[src/rtl/constants.vh]
// rtl/constants.vh - shared sizing constants for the branch reservation station
`ifndef RS_BR_CONSTANTS_VH
`define RS_BR_CONSTANTS_VH
`define RS_BR_ENT_NUM 8
`define RS_BR_ENT_SEL 3
`endif

[src/rtl/rs_br_alloc_issue_pkg.sv]
// rtl/rs_br_alloc_issue_pkg.sv - sizing constants for the branch RS alloc/issue slice
`include "constants.vh"

package rs_br_alloc_issue_pkg;

  // Default entry count and index width of the branch reservation station.
  localparam int RS_ENT_NUM = `RS_BR_ENT_NUM;
  localparam int RS_ENT_SEL = `RS_BR_ENT_SEL;

endpackage

[src/rtl/rs_br_alloc_issue_age_matrix.sv]
// rtl/rs_br_alloc_issue_age_matrix.sv - relative-age matrix and oldest-ready pick
module rs_age_matrix
  import rs_br_alloc_issue_pkg::*;
#(
  parameter int ENT_NUM = RS_ENT_NUM,
  parameter int ENT_SEL = RS_ENT_SEL
) (
  input  logic               clk,
  input  logic               rst,
  input  logic               flush_i,
  input  logic [ENT_NUM-1:0] busy_vec_i,
  input  logic               alloc0_en_i,
  input  logic [ENT_SEL-1:0] alloc0_sel_i,
  input  logic               alloc1_en_i,
  input  logic [ENT_SEL-1:0] alloc1_sel_i,
  input  logic               issue_en_i,
  input  logic [ENT_SEL-1:0] issue_sel_i,
  input  logic [ENT_NUM-1:0] vld_vec_i,
  output logic [ENT_NUM-1:0] oldest_o
);

  // old_q[i][j] = 1 means entry i is older than entry j.
  logic [ENT_NUM-1:0] old_q [ENT_NUM];
  logic [ENT_NUM-1:0] old_d [ENT_NUM];
  logic [ENT_NUM-1:0] elig;
  logic [ENT_NUM-1:0] cand;
  logic [ENT_NUM-1:0] col;
  logic               found;

  // Next matrix: issue clears row/col; allocation makes every occupied entry older.
  always_comb begin
    for (int i = 0; i < ENT_NUM; i++) old_d[i] = old_q[i];
    if (rst || flush_i) begin
      for (int i = 0; i < ENT_NUM; i++) old_d[i] = '0;
    end else begin
      if (issue_en_i) begin
        old_d[issue_sel_i] = '0;
        for (int j = 0; j < ENT_NUM; j++) old_d[j][issue_sel_i] = 1'b0;
      end
      if (alloc0_en_i) begin
        old_d[alloc0_sel_i] = '0;
        for (int j = 0; j < ENT_NUM; j++) old_d[j][alloc0_sel_i] = busy_vec_i[j];
      end
      if (alloc1_en_i) begin
        old_d[alloc1_sel_i] = '0;
        for (int j = 0; j < ENT_NUM; j++) old_d[j][alloc1_sel_i] = busy_vec_i[j];
        // Slot 0 is program-order older than slot 1 of the same dispatch group.
        if (alloc0_en_i) old_d[alloc0_sel_i][alloc1_sel_i] = 1'b1;
      end
    end
  end

  // Matrix register; reset and flush are folded into old_d.
  always_ff @(posedge clk) begin
    for (int i = 0; i < ENT_NUM; i++) old_q[i] <= old_d[i];
  end

  // Oldest ready entry; lowest index wins if the matrix ever yields a tie or a cycle.
  always_comb begin
    elig     = '0;
    cand     = '0;
    col      = '0;
    oldest_o = '0;
    found    = 1'b0;
    for (int i = 0; i < ENT_NUM; i++) begin
      for (int j = 0; j < ENT_NUM; j++) col[j] = old_q[j][i];
      elig[i] = vld_vec_i[i] & ~|(vld_vec_i & col);
    end
    cand = (|elig) ? elig : vld_vec_i;
    for (int i = 0; i < ENT_NUM; i++) begin
      if (cand[i] && !found) begin
        oldest_o[i] = 1'b1;
        found       = 1'b1;
      end
    end
  end

endmodule

[src/rtl/rs_br_alloc_issue.sv]
// rtl/rs_br_alloc_issue.sv - branch RS allocation and oldest-ready issue controller
module rs_br_alloc_issue
  import rs_br_alloc_issue_pkg::*;
#(
  parameter int ENT_NUM = RS_ENT_NUM,
  parameter int ENT_SEL = RS_ENT_SEL
) (
  input  logic               clk,
  input  logic               rst,
  input  logic [ENT_NUM-1:0] i_busy_vec,
  input  logic [ENT_NUM-1:0] i_vld_vec,
  input  logic [1:0]         i_dp_req,
  output logic               o_alloc_rdy,
  output logic [ENT_NUM-1:0] o_wr_en,
  output logic [ENT_SEL-1:0] o_wr_sel_0,
  output logic [ENT_SEL-1:0] o_wr_sel_1,
  input  logic               i_ex_rdy,
  output logic [ENT_NUM-1:0] o_rd_en,
  output logic               o_issue_vld,
  output logic [ENT_SEL-1:0] o_issue_sel,
  input  logic               i_flush
);

  logic [ENT_NUM-1:0] free_vec;
  logic [ENT_SEL-1:0] sel0;
  logic [ENT_SEL-1:0] sel1;
  logic               found0;
  logic               found1;
  logic               alloc_fire;
  logic               alloc0_en;
  logic               alloc1_en;
  logic [ENT_NUM-1:0] oldest;
  logic [ENT_SEL-1:0] oldest_sel;

  assign free_vec = ~i_busy_vec;

  // Two lowest-index free entries for dispatch slots 0 and 1.
  always_comb begin
    sel0   = '0;
    sel1   = '0;
    found0 = 1'b0;
    found1 = 1'b0;
    for (int i = 0; i < ENT_NUM; i++) begin
      if (free_vec[i]) begin
        if (!found0) begin
          sel0   = ENT_SEL'(i);
          found0 = 1'b1;
        end else if (!found1) begin
          sel1   = ENT_SEL'(i);
          found1 = 1'b1;
        end
      end
    end
  end

  // All-or-nothing allocation; nothing is written during reset or flush.
  always_comb begin
    o_alloc_rdy = ~rst & ($countones(free_vec) >= $countones(i_dp_req));
    alloc_fire  = o_alloc_rdy & ~i_flush;
    alloc0_en   = alloc_fire & i_dp_req[0];
    alloc1_en   = alloc_fire & i_dp_req[1];
    o_wr_en     = '0;
    if (alloc0_en) o_wr_en[sel0] = 1'b1;
    if (alloc1_en) o_wr_en[sel1] = 1'b1;
    o_wr_sel_0  = rst ? '0 : sel0;
    o_wr_sel_1  = rst ? '0 : sel1;
  end

  // Encode the oldest-ready one-hot and gate issue with execution-unit readiness.
  always_comb begin
    oldest_sel = '0;
    for (int i = 0; i < ENT_NUM; i++) begin
      if (oldest[i]) oldest_sel = ENT_SEL'(i);
    end
    o_issue_vld = (|oldest) & i_ex_rdy & ~i_flush & ~rst;
    o_rd_en     = o_issue_vld ? oldest : '0;
    o_issue_sel = o_issue_vld ? oldest_sel : '0;
  end

  rs_age_matrix #(
    .ENT_NUM (ENT_NUM),
    .ENT_SEL (ENT_SEL)
  ) u_age (
    .clk          (clk),
    .rst          (rst),
    .flush_i      (i_flush),
    .busy_vec_i   (i_busy_vec),
    .alloc0_en_i  (alloc0_en),
    .alloc0_sel_i (sel0),
    .alloc1_en_i  (alloc1_en),
    .alloc1_sel_i (sel1),
    .issue_en_i   (o_issue_vld),
    .issue_sel_i  (o_issue_sel),
    .vld_vec_i    (i_vld_vec),
    .oldest_o     (oldest)
  );

endmodule

[config.mk]
export PLATFORM = ihp-sg13g2
export DESIGN_NAME = rs_br_alloc_issue
export DESIGN_NICKNAME = d
export VERILOG_FILES = /design/src/rtl/rs_br_alloc_issue_pkg.sv /design/src/rtl/rs_br_alloc_issue_age_matrix.sv /design/src/rtl/rs_br_alloc_issue.sv
export VERILOG_INCLUDE_DIRS = /design/src /design/src/rtl
export SDC_FILE = /design/constraint.sdc
export NUM_CORES = 1
export LEC_CHECK = 0
export BUFFER_PORTS_ARGS = -buffer_cell sg13g2_buf_2
export CORE_AREA = 20 20 146 174
export DETAILED_ROUTE_END_ITERATION = 6
export DIE_AREA = 0 0 166 194
export PLACE_DENSITY = 0.68
export SYNTH_ARGS = -nofsm -noshare
export SYNTH_HDL_FRONTEND = slang
export SYNTH_SLANG_ARGS = --single-unit
[constraint.sdc]
create_clock -name clk -period 5.11 [get_ports clk]
set_input_delay 1.022 -clock clk [delete_from_list [all_inputs] [get_ports clk]]
set_output_delay 1.022 -clock clk [all_outputs]
set_load 0.02 [all_outputs]
# After elaboration in Yosys (flattened, before gate mapping)
# Memories as Yosys holds them, arrays and structs flattened.
# Cells that the tools add are included.
# totals
ram_bits	64
register_bits	0
memories	1
elab_cells	225
in_bits	22
out_inout_bits	27
# memory_table
name	depth	word_bits	read_ports	rd_ports_with_merged_regs	write_ports	line_no	source
u_age.old_q	8	8	8	0	8	rs_br_alloc_issue_age_matrix.sv:23	logic [ENT_NUM-1:0] old_q [ENT_NUM];
# op_classes
bitwise_logic	46
n_lt_le_gt_ge	13
addsub	8
mux	118
reduce_logical	39
# op_table
op	n
$mux 64	7
$and 64x64->64	3
$not 64->64	3
$and 8x8->8	16
$bwmux 8	16
$mux 3	39
$demux 8 s3	4
$reduce_or 8->1	10
$mux 8	8
$or 64x64->64	1
$mux 1	41
$not 8->8	2
$and 1x1->1	15
$logic_not 1->1	15
$logic_and 1x1->1	13
$ge 4x4->1 const B	3
$lt 3x4->1 const B	3
$lt 4x1->1 const B	3
$not 3->4	3
$add 1x1->2	5
$demux 1 s3	3
$ge 3x1->1 const B	3
$or 8x8->8	1
$add 2x2->3	2
other kinds (4)	5

# Logic depth before layout (Yosys ltp)
# Gate-level depths: netlist of the first run.
# An unclocked memory read counts as a cell.
# depth
depth_word	54
depth_mapped	15
ltp_nobuf	11

# By module
# From an unflattened synthesis of the first run, not the netlist that was laid out.
# unflattened
cells_unflattened	850
area_unflattened_um2	10631.4
# by_module_without_submodules
mod	seq_area_each_um2	area_per_inst_um2	cells_per_inst	n_inst
rs_age_matrix	3135.3	8938.6	675	1
rs_br_alloc_issue	0.0	1692.7	175	1

# Least setup slack after synthesis of the first run
# Ideal clock, no wire load.
# synth_path
path_kind	input-to-output
from	input port i_busy_vec[0]
to	output port o_wr_en[5]
setup_slack_ns	1.737
cell_stages	12
arrival_ns	2.351
t_required_ns	4.088
path_buffers	4
path_cell_list	buf_8 > xnor2_1 > xnor2_1 > a21oi_2 > o21ai_1 > buf_8 > and2_1 > buf_8 > nand4_1 > and2_1 > buf_2 > inv_1
# synth_between
elab_chain_cells	28
word_cells_on_any_way	75
classes_between	add/sub (3); order compare (5); mux (59); bitwise (6); reduce/logical (2)
# synth_rtl
element	line_no	source
start: declaration	rs_br_alloc_issue.sv:10	input logic [ENT_NUM-1:0] i_busy_vec,
$not 8->8 (*)	rs_br_alloc_issue.sv:35	assign free_vec = ~i_busy_vec;
$mux 1	rs_br_alloc_issue.sv:44	if (free_vec[i]) begin
$mux 1	rs_br_alloc_issue.sv:45	if (!found0) begin
$mux 1	rs_br_alloc_issue.sv:44	
$mux 3	rs_br_alloc_issue.sv:48	end else if (!found1) begin
$mux 3	rs_br_alloc_issue.sv:45	
$mux 3	rs_br_alloc_issue.sv:44	
$mux 3	rs_br_alloc_issue.sv:48	
[12 not listed]	n/a	
$mux 3	rs_br_alloc_issue.sv:45	
$mux 3	rs_br_alloc_issue.sv:44	
$lt 3x4->1 (not written as such) or $ge 3x1->1 (tied branches)	rs_br_alloc_issue.sv:64	if (alloc1_en) o_wr_en[sel1] = 1'b1;
$logic_and 1x1->1 (not written as such)	rs_br_alloc_issue.sv:64	
$mux 1 (not written as such)	rs_br_alloc_issue.sv:64	
$demux 1 s3	rs_br_alloc_issue.sv:64	
$or 8x8->8 (no source line)	n/a	
$mux 8 (*)	rs_br_alloc_issue.sv:64	
end: declaration	rs_br_alloc_issue.sv:14	output logic [ENT_NUM-1:0] o_wr_en,
# Mark *: on every way between the ends. The rest lies on a longest branch, timed or not.

# Final worst setup path of the first run
# layout_path
from	input port i_vld_vec[7]
to	output port o_rd_en[4]
# layout_between
elab_chain_cells	33
word_cells_on_any_way	67
classes_between	mux (16); bitwise (19); reduce/logical (32)
# layout_rtl
element	line_no	source
start: declaration	rs_br_alloc_issue.sv:11	input logic [ENT_NUM-1:0] i_vld_vec,
$and 8x8->8	rs_br_alloc_issue_age_matrix.sv:67	elig[i] = vld_vec_i[i] & ~|(vld_vec_i & col);
$reduce_or 8->1	rs_br_alloc_issue_age_matrix.sv:67	
$logic_not 1->1	rs_br_alloc_issue_age_matrix.sv:67	
$and 1x1->1	rs_br_alloc_issue_age_matrix.sv:67	
$reduce_or 8->1	rs_br_alloc_issue_age_matrix.sv:69	cand = (|elig) ? elig : vld_vec_i;
$mux 8 (*)	rs_br_alloc_issue_age_matrix.sv:69	
$mux 1	rs_br_alloc_issue_age_matrix.sv:71	if (cand[i] && !found) begin
$logic_not 1->1	rs_br_alloc_issue_age_matrix.sv:71	
[15 not listed]	n/a	
$logic_and 1x1->1	rs_br_alloc_issue_age_matrix.sv:71	
$mux 1	rs_br_alloc_issue_age_matrix.sv:71	
$logic_not 1->1	rs_br_alloc_issue_age_matrix.sv:71	
$logic_and 1x1->1	rs_br_alloc_issue_age_matrix.sv:71	
$mux 1	rs_br_alloc_issue_age_matrix.sv:71	
$reduce_or 8->1	rs_br_alloc_issue.sv:75	o_issue_vld = (|oldest) & i_ex_rdy & ~i_flush & ~rst;
$and 1x1->1 (3 in series)	rs_br_alloc_issue.sv:75	
$mux 8 (*)	rs_br_alloc_issue.sv:76	o_rd_en = o_issue_vld ? oldest : '0;
end: declaration	rs_br_alloc_issue.sv:18	output logic [ENT_NUM-1:0] o_rd_en,
# Marked as above.

==> results of run 1 <==
## kinds of logic after synthesis
logic type,after synthesis,share of synthesized area
simple gates,313,0.311
compound gates,204,0.225
mux,2,0.00388
flops,64,0.336
xor+xnor,7,0.0109
buf+inv,112,0.113
other cells,1,0.000777
## worst max path at each step
stage,startpoint,end,slack [ns],depth (start not counted)
6_report,i_vld_vec[7],o_rd_en[4],0.91,12
4_1_cts,i_vld_vec[7],o_rd_en[4],0.96,12
2_1_floorplan,i_busy_vec[0],o_wr_en[5],1.74,12
3_3_place_gp,i_vld_vec[7],o_rd_en[4],1.10,12
3_5_place_dp,i_vld_vec[7],o_rd_en[4],0.97,12
5_1_grt,i_vld_vec[7],o_rd_en[4],0.78,12
## metrics by stage
step                      power, W  hold WS, ns   util
after floorplan           0.000797        0.251      -
after global placement    0.000828        0.286  0.513
after detailed placement  0.000830        0.284  0.513
after CTS                  0.00148        0.291  0.553
after global routing       0.00151        0.301  0.553
final                      0.00148        0.293  0.553
## synth_stat cells
library cell and count:
or3_1 3, nor3_2 3, tiehi 1, nand2b_1 10, nor4_2 3, xnor2_1 5, nand2_2 5, nand3_1 34
buf_8 12, nor4_1 8, a21oi_2 6, mux2_1 2, a21o_1 21, inv_1 39, a21oi_1 64, nor2_1 42
a22oi_1 40, nor2_2 5, and4_1 14, nand4_1 41, xor2_1 2, inv_4 1, inv_2 2, a221oi_1 13
nor2b_1 11, buf_1 27, nand2_1 77, nand3b_1 4, or2_1 7, nor3_1 11, and2_1 31, buf_4 10
dfrbpq_1 64, buf_2 21, o21ai_1 60, and3_1 4
## report_power, final
part,switching (W),internal (W)
clock network,0.000182,0.000468
registers,0.00000265,0.000684
logic,0.000102,0.0000409
total,0.000286,0.00119
## layout make-up
cell class                 instances  area [um^2]
tie                               64          464
sequential                        64         3140
multi-input combinational        526         5150
clock buffer                      17          749
inverter                          42          238
timing repair buffer              95          777
fill                            1134         8500
## layer usage
| metal | vias to the layer above | wire length (um) | global-route usage |
|---|---|---|---|
| Metal1 | 2695 | - | - |
| Metal2 | 2803 | 12800 | 0.306 |
| Metal3 | 450 | 11600 | 0.165 |
| Metal4 | 2 | 3360 | 0.0139 |
| Metal5 | - | 5 | 0 |
## worst register-to-register path: stages, from the launching register on
cell and delay, ns:
dfrbpq_1 0.24, a22oi_1 0.11, and4_1 0.13, a22oi_1 0.14, buf_1 0.19, and4_1 0.27
a221oi_1 0.16, nor4_2 0.31, nand2_1 0.30, buf_1 0.21, nand4_1 0.09, a221oi_1 0.11
==> metrics.cfg, run 1 <==
[final_layout]
top_regs = u_age.old_q (64)
largest_register_ffs = 64
final_nets = 832
final_common_cell = nand2_1
final_layout_size_suffix_gt1_frac = 0.111
fin_cells = 808
area_delta_synth_final_pct = 12.5
top_register = u_age.old_q
final_cell_mix = nand2_1 (77), a21oi_1 (64), dfrbpq_1 (64), tiehi (64), o21ai_1 (60)
final_cell_area_mm2 = 0.0105
antenna_cells = 0

[sta]
rsz0062_at_grt = no
post-route-worst-setup-slack_ns = 0.914
max_freq_mhz = 238
drv_fanout = 1
drv_slew = 0
setup-violations-final = 0
tns_ns = 0
tightest_slew_ns = 0.426
min_period_over_period = 0.821
slew-limit-headroom = 0.830
hold_viol = 0
clock_skew_ns = 0.0116
period_needed_ns = 4.20

[clock_tree]
path_clk_slew_ns = 0.03
cts_resized = 0
clk_latency_ns = 0.30
cts_max_path_buffers = 2
tritoncts = built
postCtsHoldBufs = 0
cts_root_buffer = buf_8
cts_setup_buffers = 0
cts_buffers = 17
cts.sinks = 64
htree_num_levels = 4

[floorplan]
n_tap_cell = 0
io_pins = 49
dieHeight_um = 194
design.core.area_mm2 = 0.0190
fp-row-count = 40
initial_utilization = 0.491
die_area_mm2 = 0.0322
die_w_um = 166

[synthesis]
synth_area_mm2 = 0.00934
synth-warning-count = 1
synthCells = 703
ys_seq_elements = 64
syn_area_per_cell_um2 = 13.3
yosys.area.top_type_share = 0.336
yosys.area.top_type = dfrbpq_1
synth.distinct_cells = 36
yosys-top-cells-area = dfrbpq_1 (34%), a21oi_1 (6.2%), nand2_1 (6.0%)
synth.yosys.seq_area_share = 0.336

[global_routing]
grt_pass1_wl_mm = 40.5
grt_max_degree = 17
first_global_vias = 5482
gr-usage-all-layers = 0.116
antenna_found_initial = 0
overflow = 0

[worst_hold_path]
hp-start = u_age.old_q[1][22]$_SDFF_PP0_
min_to = u_age.old_q[1][22]$_SDFF_PP0_
hold_path_depth = 2
hold_path_class = reg2reg

[pwr]
p_leak_nw = 572
ir_worst_vdd_v = 0.00805
cellPowerDensity_mw_per_mm2 = 141

[flow_run]
maxCapViolations = 0

[routing]
routed-via-count = 5950
vias_per_cell = 7.36
drtAntennaViolNets = 0
drt-total-wl_mm = 27.8
drc = 0
dr.pass1.iters = 4
avgRoutedWirePerCell_um = 34.4
drt_iter0_drc = 552

[place]
place_area_mm2 = 0.00976
dp.cells = 791
numPortBuffers = 48
hpwl_mm = 22.4
pre_cts_ws_ns = 0.968
place_congestion = 0.547

[setup_path]
cpMaxStageDelayCell = nand3_1
crit_type = in2out
path_cells = buf_2 -> buf_1 -> a22oi_1 -> and4_1 -> a22oi_1 -> buf_1 -> and4_1 -> a21o_1 -> o21ai_1 -> nand3_1 -> inv_1 -> buf_2
r2r_start = u_age.old_q[1][28]$_SDFF_PP0_
cpLargestDelayFamily = simple AND/OR/NAND/NOR gates
r2r_cells = 11
crit_path_end_kind = primary output
path_max_fanout = 8
rrSetupSlack_ns = 2.70
max_stage_delay_ns = 0.47
startpoint_type = primary input
required_ns = 4.09
critPathBufInv = 5
reg2reg_to = u_age.old_q[1][14]$_SDFF_PP0_
worst_ep_arrival_time_ns = 3.17

[status]
outcome = finished, violations left
violations = max-fanout violations

Note: power is estimated with default switching activity, not from simulation.
==> run 2, diff against run 1 <==
--- a/config.mk
+++ b/config.mk
@@ -6,6 +6,7 @@
 export SDC_FILE = /design/constraint.sdc
 export NUM_CORES = 1
 export LEC_CHECK = 0
+export ABC_AREA = 1
 export BUFFER_PORTS_ARGS = -buffer_cell sg13g2_buf_2
 export CORE_AREA = 20 20 146 174
 export DETAILED_ROUTE_END_ITERATION = 6
==> constraint.sdc (replaced) <==
create_clock -name clk -period 4 [get_ports clk]
set_input_delay 0.8 -clock clk [delete_from_list [all_inputs] [get_ports clk]]
set_output_delay 0.8 -clock clk [all_outputs]
set_load 0.02 [all_outputs]
==> metrics.cfg, run 2 <==
[floorplan]
die_w_um = 166  ; unchanged
io_pins = 49  ; unchanged
dieHeight_um = 194  ; unchanged
initial_utilization = 0.492  ; about the same
fp-row-count = 40  ; unchanged
design.core.area_mm2 = 0.0190  ; unchanged
n_tap_cell = 0  ; unchanged
die_area_mm2 = 0.0322  ; unchanged

[place]
hpwl_mm = 22.3  ; -0.54%
place_congestion = 0.555  ; +1.5%
numPortBuffers = 48  ; unchanged
dp.cells = 908  ; +15%

[global_routing]
first_global_vias = 5590  ; +2.0%
overflow = 0  ; unchanged
gr-usage-all-layers = 0.115  ; -0.000924
antenna_found_initial = 0  ; unchanged
grt_pass1_wl_mm = 40.1  ; -1.0%
grt_max_degree = 17  ; unchanged

[setup_path]
path_max_fanout = 6  ; -2
worst_ep_arrival_time_ns = 2.89  ; -0.28 ns
crit_type = in2out
required_ns = 3.20  ; -0.89 ns
crit_path_end_kind = primary output
startpoint_type = primary input

[synthesis]
yosys.area.top_type_share = 0.335  ; -0.000350
ys.flop_type = dfrbpq_1
yosys-top-cells-area = dfrbpq_1 (34%), nand2_1 (17%), nor2_1 (7.2%)
synth-warning-count = 1  ; unchanged
syn_area_per_cell_um2 = 11.8  ; -11%
ys_seq_elements = 64  ; unchanged
synthCells = 790  ; +12%
yosys.area.top_type = dfrbpq_1
synth.yosys.seq_area_share = 0.335  ; -0.000350
synth_area_mm2 = 0.00935  ; about the same
synth_common_cells = nand2_1 (223), nor2_1 (93), dfrbpq_1 (64)
yosysMostFrequentCell = nand2_1
synth.distinct_cells = 31  ; -14%

[routing]
routed-via-count = 5764  ; -3.1%
drt_iter0_drc = 434  ; -21%
vias_per_cell = 6.23  ; -15%
drc = 0  ; unchanged
drt-total-wl_mm = 27.0  ; -2.8%
wl_metal2_mm = 12.5  ; -2.3%
dr.pass1.iters = 4  ; unchanged
wl_metal4_mm = 2.37  ; -29%
drtAntennaViolNets = 0  ; unchanged
metal3WireLength_mm = 12.0  ; +3.7%
avgRoutedWirePerCell_um = 29.2  ; -15%

[final_layout]
top_register = u_age.old_q
fillers = 1173  ; +3.4%
final_layout_size_suffix_gt1_frac = 0.169  ; +0.0573
largest_register_ffs = 64  ; unchanged
fin_cells = 925  ; +14%
final_nets = 949  ; +14%
final_common_cell = nand2_1
area_delta_synth_final_pct = 15.8
final_cell_mix = nand2_1 (223), nor2_1 (93), dfrbpq_1 (64), tiehi (64), a21oi_1 (59)
top_regs = u_age.old_q (64)
antenna_cells = 0  ; unchanged

[pwr]
power_w = 0.00187  ; +27%
p_seq_frac = 0.467  ; +0.003
p_int_w = 0.00152  ; +27%
clockPowerShare = 0.448  ; +0.009
ir_worst_vdd_v = 0.00711  ; -12%
cellPowerDensity_mw_per_mm2 = 173  ; +23%
netSwitchingFraction = 0.190  ; -0.00283
switching_power_w = 0.000357  ; +25%
power_frac_comb = 0.085  ; -0.011
p_leak_nw = 547  ; -4.4%

[sta]
clock_skew_ns = 0.00442  ; -0.00718 ns
hold_viol = 0  ; unchanged
tns_ns = 0  ; unchanged
period_needed_ns = 3.69
setup-violations-final = 0  ; unchanged
holdWs_ns = 0.293  ; +0.000178 ns
max_freq_mhz = 271
drv_fanout = 1  ; unchanged
tightest_slew_ns = 0.441  ; +0.0151 ns
rsz0062_at_grt = no
slew-limit-headroom = 0.824  ; -0.00601
drv_slew = 0  ; unchanged
min_period_over_period = 0.922

[clock_tree]
cts_resized = 0  ; unchanged
clk_latency_ns = 0.30  ; about the same
path_clk_slew_ns = 0.03  ; about the same
cts_root_buffer = buf_8
cts_max_path_buffers = 2  ; unchanged
tritoncts = built
htree_num_levels = 4  ; unchanged
cts_setup_buffers = 0  ; unchanged
postCtsHoldBufs = 0  ; unchanged
cts_buffers = 17  ; unchanged
cts.sinks = 64  ; unchanged

[worst_hold_path]
hold_path_class = reg2reg

[status]
outcome = finished, violations left
violations = max-fanout violations

[flow_run]
maxCapViolations = 0  ; unchanged

[run 2: cell count changes after synthesis, sizes merged, moves of 24 or more]
cell   delta
nand4    -34
buf      -34
inv      +32
nor2     +72
nand2   +168
and2     -30
o21ai    -24
nor2b    +26
[run 2: per-layer routing]
metal   up-vias  GRT usage  share of wire
Metal1     2796          -              -
Metal2     2649      0.288           0.46
Metal3      310      0.177           0.45
Metal4        9     0.0106          0.088
Metal5        -          0         0.0032
[run 2: cell families (layout without fill, tap and decap cells)]
kind of cell / after synthesis / in the layout / share of synthesized area
and+or+nand+nor: 492 / 492 / 0.439
DFF: 64 / 64 / 0.335
AOI/OAI and AO/OA: 123 / 123 / 0.126
buffers and inverters: 110 / 182 / 0.0992
other: 1 / 64 / 0.000776
[run 2: power groups by stage]
stage	combinational [W]	sequential (W)	clock, W
2_1_floorplan	0.000114	0.000881	0
4_1_cts	0.000157	0.000874	0.000842
5_1_grt	0.000176	0.000874	0.000865
3_3_place_gp	0.000153	0.000882	0
6_report	0.000160	0.000874	0.000838
3_5_place_dp	0.000156	0.000882	0
[run 2: cell type report]
type | instances | area (um^2) | share of cell area
multi-input combinational | 615 | 5280 | 0.488
sequential | 64 | 3140 | 0.290
clock buffer | 17 | 749 | 0.0692
timing repair buffer | 91 | 748 | 0.0690
tie | 64 | 464 | 0.0429
inverter | 74 | 448 | 0.0414
[run 2: worst paths after layout]
kind | depth (start not counted) | end | slack (ns) | from
worst max-delay path | 18 | o_rd_en[7] | 0.31 | i_vld_vec[2]
worst max register to register | 21 | u_age.old_q[1][10]$_SDFF_PP0_ | 1.64 | u_age.old_q[0][2]$_SDFF_PP0_
worst min-delay path | 2 | u_age.old_q[1][13]$_SDFF_PP0_ | 0.29 | u_age.old_q[1][13]$_SDFF_PP0_
worst min register to register | 2 | u_age.old_q[1][13]$_SDFF_PP0_ | 0.29 | u_age.old_q[1][13]$_SDFF_PP0_
[run 2: worst max-delay path: stages]
cell,delay [ns]
buf_2,0.09
buf_1,0.19
nand2_1,0.12
nand2_1,0.06
nor2_1,0.05
nand2_2,0.04
nand2_1,0.06
nor2_2,0.11
nand2_2,0.10
o21ai_1,0.26
inv_1,0.08
nand2_1,0.05
nor2b_2,0.13
inv_2,0.05
nand2_1,0.06
nand3_1,0.23
nor2_2,0.23
buf_2,0.16
[run 2: stage by stage]
step	util	instance area [um^2]	setup slack, ns
after global placement	0.530	10100	0.430
after detailed placement	0.530	10100	0.359
after CTS	0.569	10800	0.351
final	0.569	10800	0.311
after floorplan	-	9810	1.07
after global routing	0.569	10800	0.158
